==> config.mk <==
export PLATFORM = asap7
export DESIGN_NAME = snake_render
export DESIGN_NICKNAME = d
export VERILOG_FILES = /design/src/rtl/snake_pkg.sv /design/src/rtl/vga_timing.sv /design/src/rtl/snake_render.sv
export SDC_FILE = /design/constraint.sdc
export NUM_CORES = 1
export LEC_CHECK = 0
export ABC_AREA = 1
export BUFFER_PORTS_ARGS = -buffer_cell BUFx2_ASAP7_75t_R
export CORE_UTILIZATION = 42
export CORNER = BC
export CTS_CLUSTER_DIAMETER = 40
export DETAILED_ROUTE_END_ITERATION = 10
export PLACE_DENSITY = 0.68
export SLEW_MARGIN = 20
export SYNTH_ARGS = -nofsm -noshare
export SYNTH_HDL_FRONTEND = slang
export SYNTH_SLANG_ARGS = --single-unit
==> constraint.sdc <==
# times in ps, capacitances in fF
create_clock -name Clk -period 180 [get_ports Clk]
set_input_delay 36 -clock Clk [delete_from_list [all_inputs] [get_ports Clk]]
set_output_delay 36 -clock Clk [all_outputs]
set_load 1 [all_outputs]
==> src/rtl/snake_pkg.sv <==
// Shared definitions for the snake renderer: VGA 640x480 timing, board geometry,
// palette and the packed {row, col} cell layout used by every snake segment.
package snake_pkg;

    localparam logic [9:0] H_VISIBLE    = 10'd640;
    localparam logic [9:0] H_FRONT      = 10'd16;
    localparam logic [9:0] H_SYNC       = 10'd96;
    localparam logic [9:0] H_BACK       = 10'd48;
    localparam logic [9:0] H_TOTAL      = H_VISIBLE + H_FRONT + H_SYNC + H_BACK;
    localparam logic [9:0] H_LAST       = H_TOTAL - 10'd1;
    localparam logic [9:0] H_SYNC_START = H_VISIBLE + H_FRONT;
    localparam logic [9:0] H_SYNC_END   = H_SYNC_START + H_SYNC;

    localparam logic [9:0] V_VISIBLE    = 10'd480;
    localparam logic [9:0] V_FRONT      = 10'd10;
    localparam logic [9:0] V_SYNC       = 10'd2;
    localparam logic [9:0] V_BACK       = 10'd33;
    localparam logic [9:0] V_TOTAL      = V_VISIBLE + V_FRONT + V_SYNC + V_BACK;
    localparam logic [9:0] V_LAST       = V_TOTAL - 10'd1;
    localparam logic [9:0] V_SYNC_START = V_VISIBLE + V_FRONT;
    localparam logic [9:0] V_SYNC_END   = V_SYNC_START + V_SYNC;

    // Board is 16x16 cells of 30 px, horizontally centred in the visible area
    localparam logic [4:0] CELL_PX      = 5'd30;
    localparam logic [4:0] CELL_LAST    = CELL_PX - 5'd1;
    localparam logic [9:0] BOARD_X0     = 10'd80;
    localparam logic [9:0] BOARD_X_PRE  = BOARD_X0 - 10'd1;
    localparam logic [9:0] BOARD_X_END  = BOARD_X0 + 10'd480;
    localparam logic [9:0] BOARD_Y_END  = 10'd480;

    localparam logic [9:0] SNAP_X       = 10'd0;
    localparam logic [9:0] SNAP_Y       = V_VISIBLE;

    localparam logic [7:0] COL_HEAD     = 8'hFC;
    localparam logic [7:0] COL_BODY     = 8'h1C;
    localparam logic [7:0] COL_FOOD     = 8'hE0;
    localparam logic [7:0] COL_WIN      = 8'h08;
    localparam logic [7:0] COL_LOSE     = 8'h40;
    localparam logic [7:0] COL_BG       = 8'h00;
    localparam logic [7:0] COL_OFF      = 8'h02;
    localparam logic [7:0] COL_BLANK    = 8'h00;

    localparam int SEG_N = 16;
    localparam int LOC_W = SEG_N * 8;

    typedef struct packed {
        logic [3:0] row;
        logic [3:0] col;
    } cell_t;

    // Segment k sits in the top-down byte k of the flat vector; segment 0 is the head
    function automatic cell_t segment_cell(input logic [LOC_W-1:0] flat, input int k);
        return cell_t'(flat[LOC_W-1-8*k -: 8]);
    endfunction

endpackage

==> src/rtl/vga_timing.sv <==
// 640x480 raster counters advancing on the pixel strobe, with raw sync and
// visible-area flags decoded from the current counter values.
module vga_timing
    import snake_pkg::*;
(
    input  logic       Clk,
    input  logic       Reset_n,
    input  logic       Pix_En,
    output logic [9:0] x_pos,
    output logic [9:0] y_pos,
    output logic       hsync_raw,
    output logic       vsync_raw,
    output logic       visible_raw
);

    logic [9:0] x_reg;
    logic [9:0] y_reg;

    always_ff @(posedge Clk or negedge Reset_n) begin
        if (!Reset_n) begin
            x_reg <= '0;
            y_reg <= '0;
        end else if (Pix_En) begin
            if (x_reg == H_LAST) begin
                x_reg <= '0;
                y_reg <= (y_reg == V_LAST) ? 10'd0 : y_reg + 10'd1;
            end else begin
                x_reg <= x_reg + 10'd1;
            end
        end
    end

    assign x_pos       = x_reg;
    assign y_pos       = y_reg;
    assign hsync_raw   = !((x_reg >= H_SYNC_START) && (x_reg < H_SYNC_END));
    assign vsync_raw   = !((y_reg >= V_SYNC_START) && (y_reg < V_SYNC_END));
    assign visible_raw = (x_reg < H_VISIBLE) && (y_reg < V_VISIBLE);

endmodule

==> src/rtl/snake_render.sv <==
// Snake game VGA renderer: snapshots game state once per frame during vertical
// blank and draws it through a two-stage pixel pipeline with aligned sync.
module snake_render
    import snake_pkg::*;
(
    input  logic             Clk,
    input  logic             Reset_n,
    input  logic             Pix_En,
    input  logic [LOC_W-1:0] Locations_Flat,
    input  logic [3:0]       Length,
    input  logic [7:0]       Food,
    input  logic             Qw,
    input  logic             Ql,
    output logic             Hsync,
    output logic             Vsync,
    output logic [7:0]       Rgb,
    output logic             Frame_Start
);

    logic [9:0] x_pos;
    logic [9:0] y_pos;
    logic       hsync_raw;
    logic       vsync_raw;
    logic       visible_raw;

    vga_timing u_timing (
        .Clk         (Clk),
        .Reset_n     (Reset_n),
        .Pix_En      (Pix_En),
        .x_pos       (x_pos),
        .y_pos       (y_pos),
        .hsync_raw   (hsync_raw),
        .vsync_raw   (vsync_raw),
        .visible_raw (visible_raw)
    );

    logic snap_hit;
    assign snap_hit    = Pix_En && (x_pos == SNAP_X) && (y_pos == SNAP_Y);
    assign Frame_Start = snap_hit;

    logic [LOC_W-1:0] loc_shadow_reg;
    logic [3:0]       len_shadow_reg;
    cell_t            food_shadow_reg;
    logic             qw_shadow_reg;
    logic             ql_shadow_reg;
    logic             armed_reg;

    always_ff @(posedge Clk or negedge Reset_n) begin
        if (!Reset_n) begin
            loc_shadow_reg  <= '0;
            len_shadow_reg  <= '0;
            food_shadow_reg <= '0;
            qw_shadow_reg   <= 1'b0;
            ql_shadow_reg   <= 1'b0;
            armed_reg       <= 1'b0;
        end else if (snap_hit) begin
            loc_shadow_reg  <= Locations_Flat;
            len_shadow_reg  <= Length;
            food_shadow_reg <= cell_t'(Food);
            qw_shadow_reg   <= Qw;
            ql_shadow_reg   <= Ql;
            armed_reg       <= 1'b1;
        end
    end

    // Sub-cell counters track the pixel currently addressed by x_pos/y_pos,
    // so they are loaded with zero on the strobe just before x=80 and y=0.
    logic [4:0] sub_x_reg;
    logic [3:0] col_reg;
    logic [4:0] sub_y_reg;
    logic [3:0] row_reg;

    always_ff @(posedge Clk or negedge Reset_n) begin
        if (!Reset_n) begin
            sub_x_reg <= '0;
            col_reg   <= '0;
            sub_y_reg <= '0;
            row_reg   <= '0;
        end else if (Pix_En) begin
            if (x_pos == BOARD_X_PRE) begin
                sub_x_reg <= '0;
                col_reg   <= '0;
            end else if (sub_x_reg == CELL_LAST) begin
                sub_x_reg <= '0;
                col_reg   <= col_reg + 4'd1;
            end else begin
                sub_x_reg <= sub_x_reg + 5'd1;
            end

            if (x_pos == H_LAST) begin
                if (y_pos == V_LAST) begin
                    sub_y_reg <= '0;
                    row_reg   <= '0;
                end else if (sub_y_reg == CELL_LAST) begin
                    sub_y_reg <= '0;
                    row_reg   <= row_reg + 4'd1;
                end else begin
                    sub_y_reg <= sub_y_reg + 5'd1;
                end
            end
        end
    end

    // Stage 1: cell address and area flags
    cell_t s1_cell_reg;
    logic  s1_board_reg;
    logic  s1_visible_reg;
    logic  s1_hsync_reg;
    logic  s1_vsync_reg;
    logic  in_board;

    assign in_board = (x_pos >= BOARD_X0) && (x_pos < BOARD_X_END) && (y_pos < BOARD_Y_END);

    always_ff @(posedge Clk or negedge Reset_n) begin
        if (!Reset_n) begin
            s1_cell_reg    <= '0;
            s1_board_reg   <= 1'b0;
            s1_visible_reg <= 1'b0;
            s1_hsync_reg   <= 1'b1;
            s1_vsync_reg   <= 1'b1;
        end else if (Pix_En) begin
            s1_cell_reg    <= '{row: row_reg, col: col_reg};
            s1_board_reg   <= in_board;
            s1_visible_reg <= visible_raw;
            s1_hsync_reg   <= hsync_raw;
            s1_vsync_reg   <= vsync_raw;
        end
    end

    // Stage 2: 16-way segment compare and colour priority
    logic [SEG_N-1:0] seg_hit;

    genvar gi;
    generate
        for (gi = 0; gi < SEG_N; gi++) begin : g_seg
            assign seg_hit[gi] = (segment_cell(loc_shadow_reg, gi) == s1_cell_reg)
                                 && (4'(gi) <= len_shadow_reg);
        end
    endgenerate

    logic [7:0] rgb_next;

    always_comb begin
        rgb_next = COL_BLANK;
        if (armed_reg && s1_visible_reg) begin
            if (!s1_board_reg)                       rgb_next = COL_OFF;
            else if (seg_hit[0])                     rgb_next = COL_HEAD;
            else if (|seg_hit[SEG_N-1:1])            rgb_next = COL_BODY;
            else if (food_shadow_reg == s1_cell_reg) rgb_next = COL_FOOD;
            else if (qw_shadow_reg)                  rgb_next = COL_WIN;
            else if (ql_shadow_reg)                  rgb_next = COL_LOSE;
            else                                     rgb_next = COL_BG;
        end
    end

    logic [7:0] rgb_reg;
    logic       hsync_reg;
    logic       vsync_reg;

    always_ff @(posedge Clk or negedge Reset_n) begin
        if (!Reset_n) begin
            rgb_reg   <= COL_BLANK;
            hsync_reg <= 1'b1;
            vsync_reg <= 1'b1;
        end else if (Pix_En) begin
            rgb_reg   <= rgb_next;
            hsync_reg <= s1_hsync_reg;
            vsync_reg <= s1_vsync_reg;
        end
    end

    assign Rgb   = rgb_reg;
    assign Hsync = hsync_reg;
    assign Vsync = vsync_reg;

endmodule

==> reports/results.tsv, run 1 <==
stage	metric	value	unit
outcome	outcome	finished with violations	
outcome	failing checks	negative setup slack	
floorplanning	Die Wd	21.9	um
yosys	synth cell count leaders	DFFASRHQNx1 (200), NOR2x1 (192), AO21x1 (160)	
pwr	Power Density	16800	nW/um2
route	wire per inst	2.02	um
pwr	Overall Power	4.31	mW
layout	final non-filler cell total	2136	
layout	ANT cells	0	
floorplanning	starting density of the core	42.4	%
route	final WL	4320	um
yosys	main flop type after synthesis	DFFASRHQNx1	
yosys	register area share after synthesis	45.7	%
floorplanning	I/O Pins	156	
cts	clk sinks	200	
cts	TritonCTS Buffers	17	
timing	final worst path period need	244	ps
layout	fillers	1693	
place	DP Wirelength	2910	um
setup_path	WP data required	144	ps
setup_path	kind of cell adding the most delay to the critical path	simple AND/OR/NAND/NOR gates	
timing	Max Clock Skew	5.57	ps
setup_path	r2r setup slk	-60	ps
setup_path	most used cell along the critical path	BUFx6f	
route	drt via density	6.28	
timing	Slew @ Worst Pin	77.0	ps
route	antenna-violating nets left	0	
cts	Clock Path Buffers	2	
yosys	syn_area_per_cell	0.157	um2
route	number of remaining DRC errors	0	
job	maxcap violations	0	
yosys	asr flop ratio synth	100	%
layout	max reg flops	128	
timing	relative slew slack	75.9	%
grt	Total GRT Usage	10.7	%
layout	Synth-to-Final Area Change	55.1	%
route	vias	13406	
yosys	Yosys top cell area share	45.7	%
pwr	peak supply drop	0.00745	V
pwr	leakage power	184	nW
timing	worst setup margin	-63.5	ps
cts	H-tree level count	4	
grt	largest net degree at the start of global routing	44	
route	Iteration-0 DRC Markers	207	
setup_path	arrival time at the worst endpoint	208	ps
yosys	Distinct cells, synth	40	
yosys	FF+latch count, synth	200	
yosys	yosys warns	1	
cts	root buffer cell	BUFx4	
place	Post-Place Worst Slack	-37.1	ps
setup_path	Cell Chain, Critical Path	AND2x2 -> AND5x2 -> AND3x4 -> BUFx6f -> BUFx6f	
setup_path	Worst setup SP type	flip-flop	
floorplanning	Die Ht	21.9	um
setup_path	worst setup path class	reg2out	
yosys	Gate Count Post-Synth	1053	
yosys	Yosys top cell by area	DFFASRHQNx1	
grt	grt total ovfl	0	
floorplanning	DIE AREA	478	um2
yosys	area of the mapped netlist	166	um2
setup_path	WP buf/inv	2	
setup_path	CP max stage cell	DFFASRHQNx1	
hold_path	worst min path class	in2reg	
setup_path	Critical Path Fanout Max	3	
grt	first-pass GRT wire length	6520	um
setup_path	Max stage delay on crit path	49	ps
cts	CTS tree	built	
timing	final hold violations	0	
place	GPL Wtd Cong	0.580	
layout	share of cells above drive strength 1	56.3	%
timing	RSZ-0062 raised after global routing	yes	
floorplanning	Std-Cell Rows	73	
setup_path	CP Capture Type	primary output	
layout	Nets	2122	
grt	vias in the first global route	12884	
yosys	top-count cell post-synth	DFFASRHQNx1	
floorplanning	core area	391	um2
place	Placed Instances	1734	
timing	final setup vio count	181	
cts	worst skew pair latency	67	ps
route	Detailed Routing Iterations Pass 1	3	
yosys	largest cells by area after synthesis	DFFASRHQNx1 (46%), NOR2x1 (10%), AO21x1 (8.4%)	
timing	Max Fclk	4110	MHz
timing	Max Slew Vio Count	0	
place	IO Port Bufs	154	
timing	post-route clock period utilization	135	%
cts	Clk pin slew, worst setup/hold paths	18	ps
## timing repair
item | 4_1_cts | 5_1_grt
endpoints found under the hold margin | 156 | 0
gates resized for setup | 87 | 97
setup buffers | 16 | 22
setup endpoints to repair | 181 | 184
hold buffers | 316 | 0
gates cloned | 8 | 13
pin swaps | 12 | 59
## area by class of cell
class                      count  area [um2]  area share (%)
multi-input combinational    729        87.2            33.9
sequential                   200        75.8            29.5
timing repair buffer         766        71.6            27.8
tie                          201        8.79            3.42
tap                          146        4.26            1.66
clock buffer                  17        3.37            1.31
clock inverter                15        3.12            1.21
inverter                      62        2.92            1.13
## cells by family after synthesis
group | after synthesis | share of synthesized area, %
buffers and inverters | 122 | 6.15
AND/OR/NAND/NOR | 371 | 21.7
other | 2 | 0.0528
XOR/XNOR | 147 | 14.2
flip-flops | 200 | 45.7
AO/OA/AOI/OAI | 211 | 12.1
## routing by layer
| layer | part of all wire [%] | routed length, um | vias to the layer above | global-route usage [%] |
|---|---|---|---|---|
| M6 | 0 | 0 | 0 | 0 |
| M4 | 8.8 | 379 | 107 | 2.33 |
| M2 | 35 | 1520 | 7477 | 24.2 |
| M1 | - | - | 5024 | - |
| M5 | 2.8 | 122 | 0 | 2.27 |
| M3 | 53 | 2300 | 798 | 23.1 |
| M7 | 0 | 0 | - | 0 |
## power breakdown
| part | leakage, nW | internal, mW | switching, mW |
|---|---|---|---|
| Sequential | 25.3 | 1.54 | 0.0690 |
| Clock | 4.53 | 0.598 | 0.740 |
| Combinational | 154 | 0.786 | 0.584 |
## worst reg2reg max path, stage by stage, from the launching register on
cell         delay, ps
DFFASRHQNx1         49
AND2x2              20
AND5x2              26
AND3x4              21
BUFx3               14
BUFx6f              12
BUFx12f             13
BUFx6f              23
BUFx12f             14
BUFx12f             16
AO21x1              17
## stage by stage
step                      hold slack [ps]  instance area, um2  utilization, %  setup TNS (ps)
final                                3.19                 257            65.8           -8012
after global routing               -0.103                 257            65.8           -8795
after CTS                          0.0120                 249            63.8           -5975
after detailed placement             39.3                 212            54.3           -4084
after global placement               38.6                 212            54.3           -3849
after floorplan                      10.2                 184               -           -3723
## worst paths after layout
check	startpoint	to	cells after the start
setup / recovery	u_timing.y_pos[9]	Frame_Start	5
hold / removal	Locations_Flat[7]	loc_shadow_reg[7]	4
setup reg to reg	u_timing.y_pos[9]	loc_shadow_reg[6]	10
hold reg to reg	col_reg[3]	col_reg[3]	1
max in group asynchronous	Reset_n	Vsync	3
min in group asynchronous	Reset_n	loc_shadow_reg[9]	3
## layout by cell type (no fill, tap or decap), types with 9 or more instances in the layout
cell type,n
BUFx2,467
BUFx3,204
DFFASRHQNx1,200
TIEHIx1,200
AO21x1,160
NOR2x2,113
XNOR2x2,87
NOR2x1,83
NAND2x1,64
XOR2x2,57
BUFx12f,52
INVx1,51
BUFx6f,35
NOR3x1,20
AND3x1,19
AND2x2,17
NAND3x1,16
BUFx10,16
AOI21x1,13
OAI21x1,12
NAND2x2,11
OA21x2,10
INVx2,9
Power figures use the tool's default switching activity.
==> run 2, diff against run 1 <==
--- a/config.mk
+++ b/config.mk
@@ -11,7 +11,7 @@
 export CORNER = BC
 export CTS_CLUSTER_DIAMETER = 40
 export DETAILED_ROUTE_END_ITERATION = 10
-export PLACE_DENSITY = 0.68
+export PLACE_DENSITY = 0.66
 export SLEW_MARGIN = 20
 export SYNTH_ARGS = -nofsm -noshare
 export SYNTH_HDL_FRONTEND = slang
==> constraint.sdc (replaced) <==
# times in ps, capacitances in fF
create_clock -name Clk -period 268 [get_ports Clk]
set_input_delay 26.8 -clock Clk [delete_from_list [all_inputs] [get_ports Clk]]
set_output_delay 26.8 -clock Clk [all_outputs]
set_load 1 [all_outputs]
==> reports/results.tsv, run 2 (synthesis results as in run 1) <==
stage	metric	value	unit
cts	Clock Path Buffers	2	
route	number of remaining DRC errors	0	
layout	sequential cell area	75.8	um2
floorplanning	Die Wd	21.9	um
timing	Max Clock Skew	4.56	ps
hold_path	worst min path class	in2reg	
floorplanning	Die Ht	21.9	um
timing	final setup TNS	0	ps
timing	final setup vio count	0	
cts	root buffer cell	BUFx4	
place	DP Wirelength	2580	um
timing	Max Slew Vio Count	0	
pwr	Sw Pwr	0.835	mW
layout	most frequent cells in the layout	BUFx2 (586), DFFASRHQNx1 (200), TIEHIx1 (200), NOR2x1 (192), AO21x1 (160)	
setup_path	Critical Path End	Frame_Start	
timing	RSZ-0062 raised after global routing	no	
setup_path	reg-to-reg startpoint	u_timing.x_pos[1]	
cts	CTS tree	built	
layout	share of cells above drive strength 1	46.3	%
setup_path	Worst setup SP type	flip-flop	
grt	first-pass GRT wire length	5820	um
grt	busiest grt layer	M2	
route	final WL	3850	um
route	vias	12547	
cts	worst skew pair latency	65	ps
pwr	Overall Power	2.76	mW
setup_path	FF-to-FF path depth	8	
timing	post-route clock period utilization	96.9	%
place	IO Port Bufs	154	
floorplanning	DIE AREA	478	um2
layout	Nets	1993	
pwr	leakage power	141	nW
floorplanning	starting density of the core	42.4	%
grt	M4 Usage GRT	2.29	%
setup_path	CP max stage cell	DFFASRHQNx1	
route	Detailed Routing Iterations Pass 1	4	
layout	Multi-input gate area	79.9	um2
layout	ANT cells	0	
timing	final worst path period need	260	ps
layout	max reg flops	128	
grt	vias in the first global route	11296	
pwr	peak supply drop	0.00496	V
layout	most common cell after layout, fill and taps aside	BUFx2	
grt	M3 Usage GRT	20.5	%
grt	grt total ovfl	0	
timing	relative slew slack	66.7	%
pwr	Clock power frac	32.3	%
setup_path	CP Capture Type	primary output	
grt	M2 Usage GRT	21.9	%
grt	Total GRT Usage	9.63	%
place	GPL Wtd Cong	0.549	
setup_path	worst r2r dst	loc_shadow_reg[0]	
pwr	Int Power	1.93	mW
place	Post-Place Cell Area	187	um2
route	drt via density	6.26	
job	maxcap violations	0	
setup_path	Critical Path Fanout Max	5	
cts	Clk pin slew, worst setup/hold paths	15	ps
cts	H-tree level count	4	
floorplanning	I/O Pins	156	
timing	Slew @ Worst Pin	106	ps
timing	Max Fclk	3850	MHz
setup_path	worst setup path class	reg2out	
setup_path	arrival time at the worst endpoint	233	ps
setup_path	Critical Path Start	u_timing.x_pos[1]	
layout	fillers	1969	
setup_path	Cell Chain, Critical Path	AND2x2 -> AND5x1 -> AND3x4 -> BUFx3 -> BUFx2	
setup_path	r2r setup slk	11	ps
pwr	Power Density	12300	nW/um2
pwr	Comb pwr share	28.1	%
layout	Synth-to-Final Area Change	35.5	%
grt	largest net degree at the start of global routing	46	
floorplanning	Std-Cell Rows	73	
timing	final hold violations	0	
pwr	switching share of power	30.2	%
layout	Design Area, Final	225	um2
cts	TritonCTS Buffers	17	
pwr	Seq pwr share	39.6	%
route	antenna-violating nets left	0	
route	Iteration-0 DRC Markers	267	
outcome	outcome	finished clean	
cts	clk sinks	200	
route	wire per inst	1.92	um
setup_path	Max stage delay on crit path	53	ps
floorplanning	core area	391	um2
setup_path	WP data required	241	ps
[run 2: cell count changes in the layout (fill, tap and decap cells not counted), moves of 7 or more]
cell / before / now
INVx2: 9 / 2
NOR2x1: 83 / 192
BUFx6f: 35 / 12
BUFx4f: 7 / 0
BUFx3: 204 / 38
INVx1: 51 / 60
NOR2x2: 113 / 4
BUFx12f: 52 / 0
BUFx2: 467 / 586
NAND2x1: 64 / 71
NAND2x2: 11 / 4
[run 2: final cells by class]
type | count | share of cell area, %
tap | 146 | 1.90
sequential | 200 | 33.8
clock inverter | 8 | 0.409
multi-input combinational | 730 | 35.6
timing repair buffer | 636 | 21.3
tie | 201 | 3.92
inverter | 62 | 1.22
clock buffer | 22 | 1.92
[run 2: power groups by stage]
stage | clock network (mW) | logic [mW] | registers, mW
6_report | 0.893 | 0.776 | 1.09
4_1_cts | 0.899 | 0.743 | 1.09
2_1_floorplan | 0 | 0.571 | 1.11
5_1_grt | 0.930 | 0.809 | 1.10
3_5_place_dp | 0 | 0.673 | 1.12
3_3_place_gp | 0 | 0.671 | 1.12
[run 2: routing by layer]
layer / vias up / wire length [um]
M7: - / 0
M4: 115 / 351
M1: 4766 / -
M5: 0 / 110
M2: 6932 / 1380
M6: 0 / 0
M3: 734 / 2000
[run 2: worst min path at each step]
stage,slack [ps],cells after the start,to,from
after detailed placement,38,1,col_reg[3],col_reg[3]
after global routing,3,3,s1_hsync_reg,Pix_En
after floorplan,1,0,Hsync,Reset_n
after CTS,-27,2,loc_shadow_reg[81],Locations_Flat[81]
final,4,3,s1_hsync_reg,Pix_En
after global placement,38,1,col_reg[3],col_reg[3]
[run 2: critical path: cells and delay by family (launching register included)]
family                 cells  cell delay (ps)
buffers and inverters      2               31
DFF                        1               53
and+or+nand+nor            3               81
[run 2: per-stage QoR]
stage | utilization, % | instances | hold WS (ps) | setup WS (ps)
after floorplan | - | 1252 | 1.01 | 56.5
after global placement | 48.0 | 1539 | 37.7 | 35.5
after detailed placement | 48.0 | 1539 | 38.0 | 29.4
after CTS | 55.3 | 1887 | -27.0 | 3.95
after global routing | 57.5 | 2005 | 3.04 | 0.153
final | 57.5 | 2005 | 4.19 | 8.20
[run 2: timing repair]
action                                 in CTS  in global routing
hold buffers                              316                116
cloned                                      1                  0
endpoints found under the hold margin     173                 42
resized for setup                           0                  0
setup endpoints to repair                   1                  1
pin swaps                                   1                  0
setup buffers                               1                  2
==> run 3, diff against run 2 <==
--- a/config.mk
+++ b/config.mk
@@ -7,6 +7,7 @@
 export LEC_CHECK = 0
 export ABC_AREA = 1
 export BUFFER_PORTS_ARGS = -buffer_cell BUFx2_ASAP7_75t_R
+export CORE_MARGIN = 1.5
 export CORE_UTILIZATION = 42
 export CORNER = BC
 export CTS_CLUSTER_DIAMETER = 40
==> constraint.sdc (replaced) <==
# times in ps, capacitances in fF
create_clock -name Clk -period 268 [get_ports Clk]
set_input_delay 26.8 -clock Clk [delete_from_list [all_inputs] [get_ports Clk]]
set_output_delay 26.8 -clock Clk [all_outputs]
set_load 2 [all_outputs]
==> reports/results.tsv, run 3 (synthesis results as in run 1) <==
stage	metric	value	unit
route	Iteration-0 DRC Markers	268	
cts	TritonCTS Buffers	17	
cts	H-tree level count	4	
route	drt via density	6.16	
cts	worst skew pair latency	68	ps
pwr	leakage power	142	nW
pwr	Int Power	1.86	mW
timing	WHS	6.28	ps
layout	final non-filler cell total	2013	
setup_path	FF-to-FF path depth	10	
grt	grt total ovfl	0	
setup_path	kind of cell adding the most delay to the critical path	buffers and inverters	
setup_path	WP buf/inv	5	
floorplanning	Die Wd	22.9	um
place	Post-Place Cell Area	187	um2
layout	Synth-to-Final Area Change	35.5	%
setup_path	reg-to-reg startpoint	u_timing.x_pos[4]	
timing	post-route clock period utilization	97.0	%
setup_path	CP Capture Type	flip-flop	
setup_path	arrival time at the worst endpoint	322	ps
floorplanning	starting density of the core	42.4	%
setup_path	Critical Path Fanout Max	28	
pwr	peak supply drop	0.00641	V
layout	max reg flops	128	
grt	Total GRT Usage	8.98	%
route	antenna-violating nets left	0	
setup_path	worst setup path class	reg2reg	
floorplanning	DIE AREA	523	um2
timing	Slew @ Worst Pin	164	ps
job	maxcap violations	0	
cts	CTS tree	built	
timing	final setup TNS	0	ps
timing	final worst path period need	260	ps
setup_path	r2r setup slk	8	ps
timing	Max Fclk	3850	MHz
place	Placed Instances	1536	
timing	final hold violations	0	
route	number of remaining DRC errors	0	
route	vias	12395	
outcome	outcome	finished clean	
setup_path	worst r2r dst	loc_shadow_reg[126]	
pwr	switching share of power	31.6	%
floorplanning	Std-Cell Rows	73	
layout	Nets	2000	
timing	final setup vio count	0	
pwr	Clock power frac	31.2	%
route	Detailed Routing Iterations Pass 1	4	
pwr	Power Density	12100	nW/um2
setup_path	Worst setup SP type	flip-flop	
floorplanning	Die Ht	22.9	um
grt	largest net degree at the start of global routing	50	
layout	most common cell after layout, fill and taps aside	BUFx2	
hold_path	worst min path class	in2async	
setup_path	CP max stage cell	DFFASRHQNx1	
layout	Design Area, Final	225	um2
grt	vias in the first global route	11358	
cts	Clock Path Buffers	2	
layout	fin util	57.5	%
layout	ANT cells	0	
place	DP Wirelength	2680	um
route	final WL	3920	um
cts	Clk pin slew, worst setup/hold paths	15	ps
cts	clk sinks	200	
timing	relative slew slack	48.8	%
cts	root buffer cell	BUFx4	
setup_path	Cell Chain, Critical Path	NAND2x1 -> INVx2 -> AND5x1 -> AND3x4 -> BUFx3 -> BUFx6f -> BUFx6f -> NOR2x1 -> AO21x1 -> BUFx2	
pwr	Comb pwr share	29.0	%
floorplanning	I/O Pins	156	
timing	Max Clock Skew	5.03	ps
setup_path	most used cell along the critical path	BUFx6f	
layout	share of cells above drive strength 1	46.5	%
place	GPL Wtd Cong	0.551	
pwr	Seq pwr share	39.8	%
layout	most frequent cells in the layout	BUFx2 (588), DFFASRHQNx1 (200), TIEHIx1 (200), NOR2x1 (192), AO21x1 (160)	
place	IO Port Bufs	154	
setup_path	WP data required	330	ps
timing	Max Slew Vio Count	0	
setup_path	Max stage delay on crit path	50	ps
pwr	Sw Pwr	0.863	mW
route	wire per inst	1.95	um
grt	first-pass GRT wire length	5980	um
floorplanning	core area	391	um2
[run 3: worst max-delay path by stage]
stage | startpoint | end | slack [ps] | cells after the start
after floorplan | u_timing.x_pos[0] | u_timing.y_pos[6] | 56 | 10
after global placement | len_shadow_reg[2] | Rgb[3] | 40 | 9
after detailed placement | u_timing.x_pos[5] | loc_shadow_reg[15] | 38 | 8
after CTS | u_timing.x_pos[4] | Frame_Start | 0.3 | 6
after global routing | u_timing.y_pos[6] | Frame_Start | -1 | 5
final | u_timing.x_pos[4] | loc_shadow_reg[126] | 8 | 10
[run 3: final cells by class]
cell class / count / area [um2]
Clock inverter: 13 / 1.17
Fill cell: 1966 / 166
Timing Repair Buffer: 644 / 48.5
Tap cell: 146 / 4.26
Sequential cell: 200 / 75.8
Tie cell: 201 / 8.79
Inverter: 62 / 2.74
Multi-Input combinational cell: 729 / 79.8
Clock buffer: 18 / 3.54
[run 3: timing repair]
item / in CTS / in global routing
pin swaps: 1 / 0
gates resized for setup: 2 / 3
setup endpoints to repair: 1 / 2
hold endpoints to repair: 184 / 46
setup buffers: 7 / 2
hold buffers: 316 / 120
cloned: 0 / 1
[run 3: metal layers]
metal | global-route usage [%] | wire [um]
M2 | 20.6 | 1480
M3 | 18.1 | 1980
M4 | 2.50 | 325
M5 | 2.73 | 135
M6 | 0 | 0
M7 | 0 | 0
[run 3: metrics by stage]
| stage | setup slack [ps] | power (mW) |
|---|---|---|
| after floorplan | 56.5 | 1.68 |
| after global placement | 40.1 | 1.79 |
| after detailed placement | 38.5 | 1.79 |
| after CTS | 0.345 | 2.71 |
| after global routing | -1.17 | 2.81 |
| final | 8.09 | 2.73 |
[run 3: tightest hold or removal path, delay by kind of cell]
kind	cells	cell delay [ps]
buffers and inverters	4	56
[run 3: power by group through the flow]
stage,Combinational [mW],Clock (mW),Sequential [mW]
2_1_floorplan,0.571,0,1.11
3_3_place_gp,0.671,0,1.12
3_5_place_dp,0.676,0,1.12
4_1_cts,0.767,0.862,1.09
5_1_grt,0.825,0.898,1.09
6_report,0.791,0.850,1.08
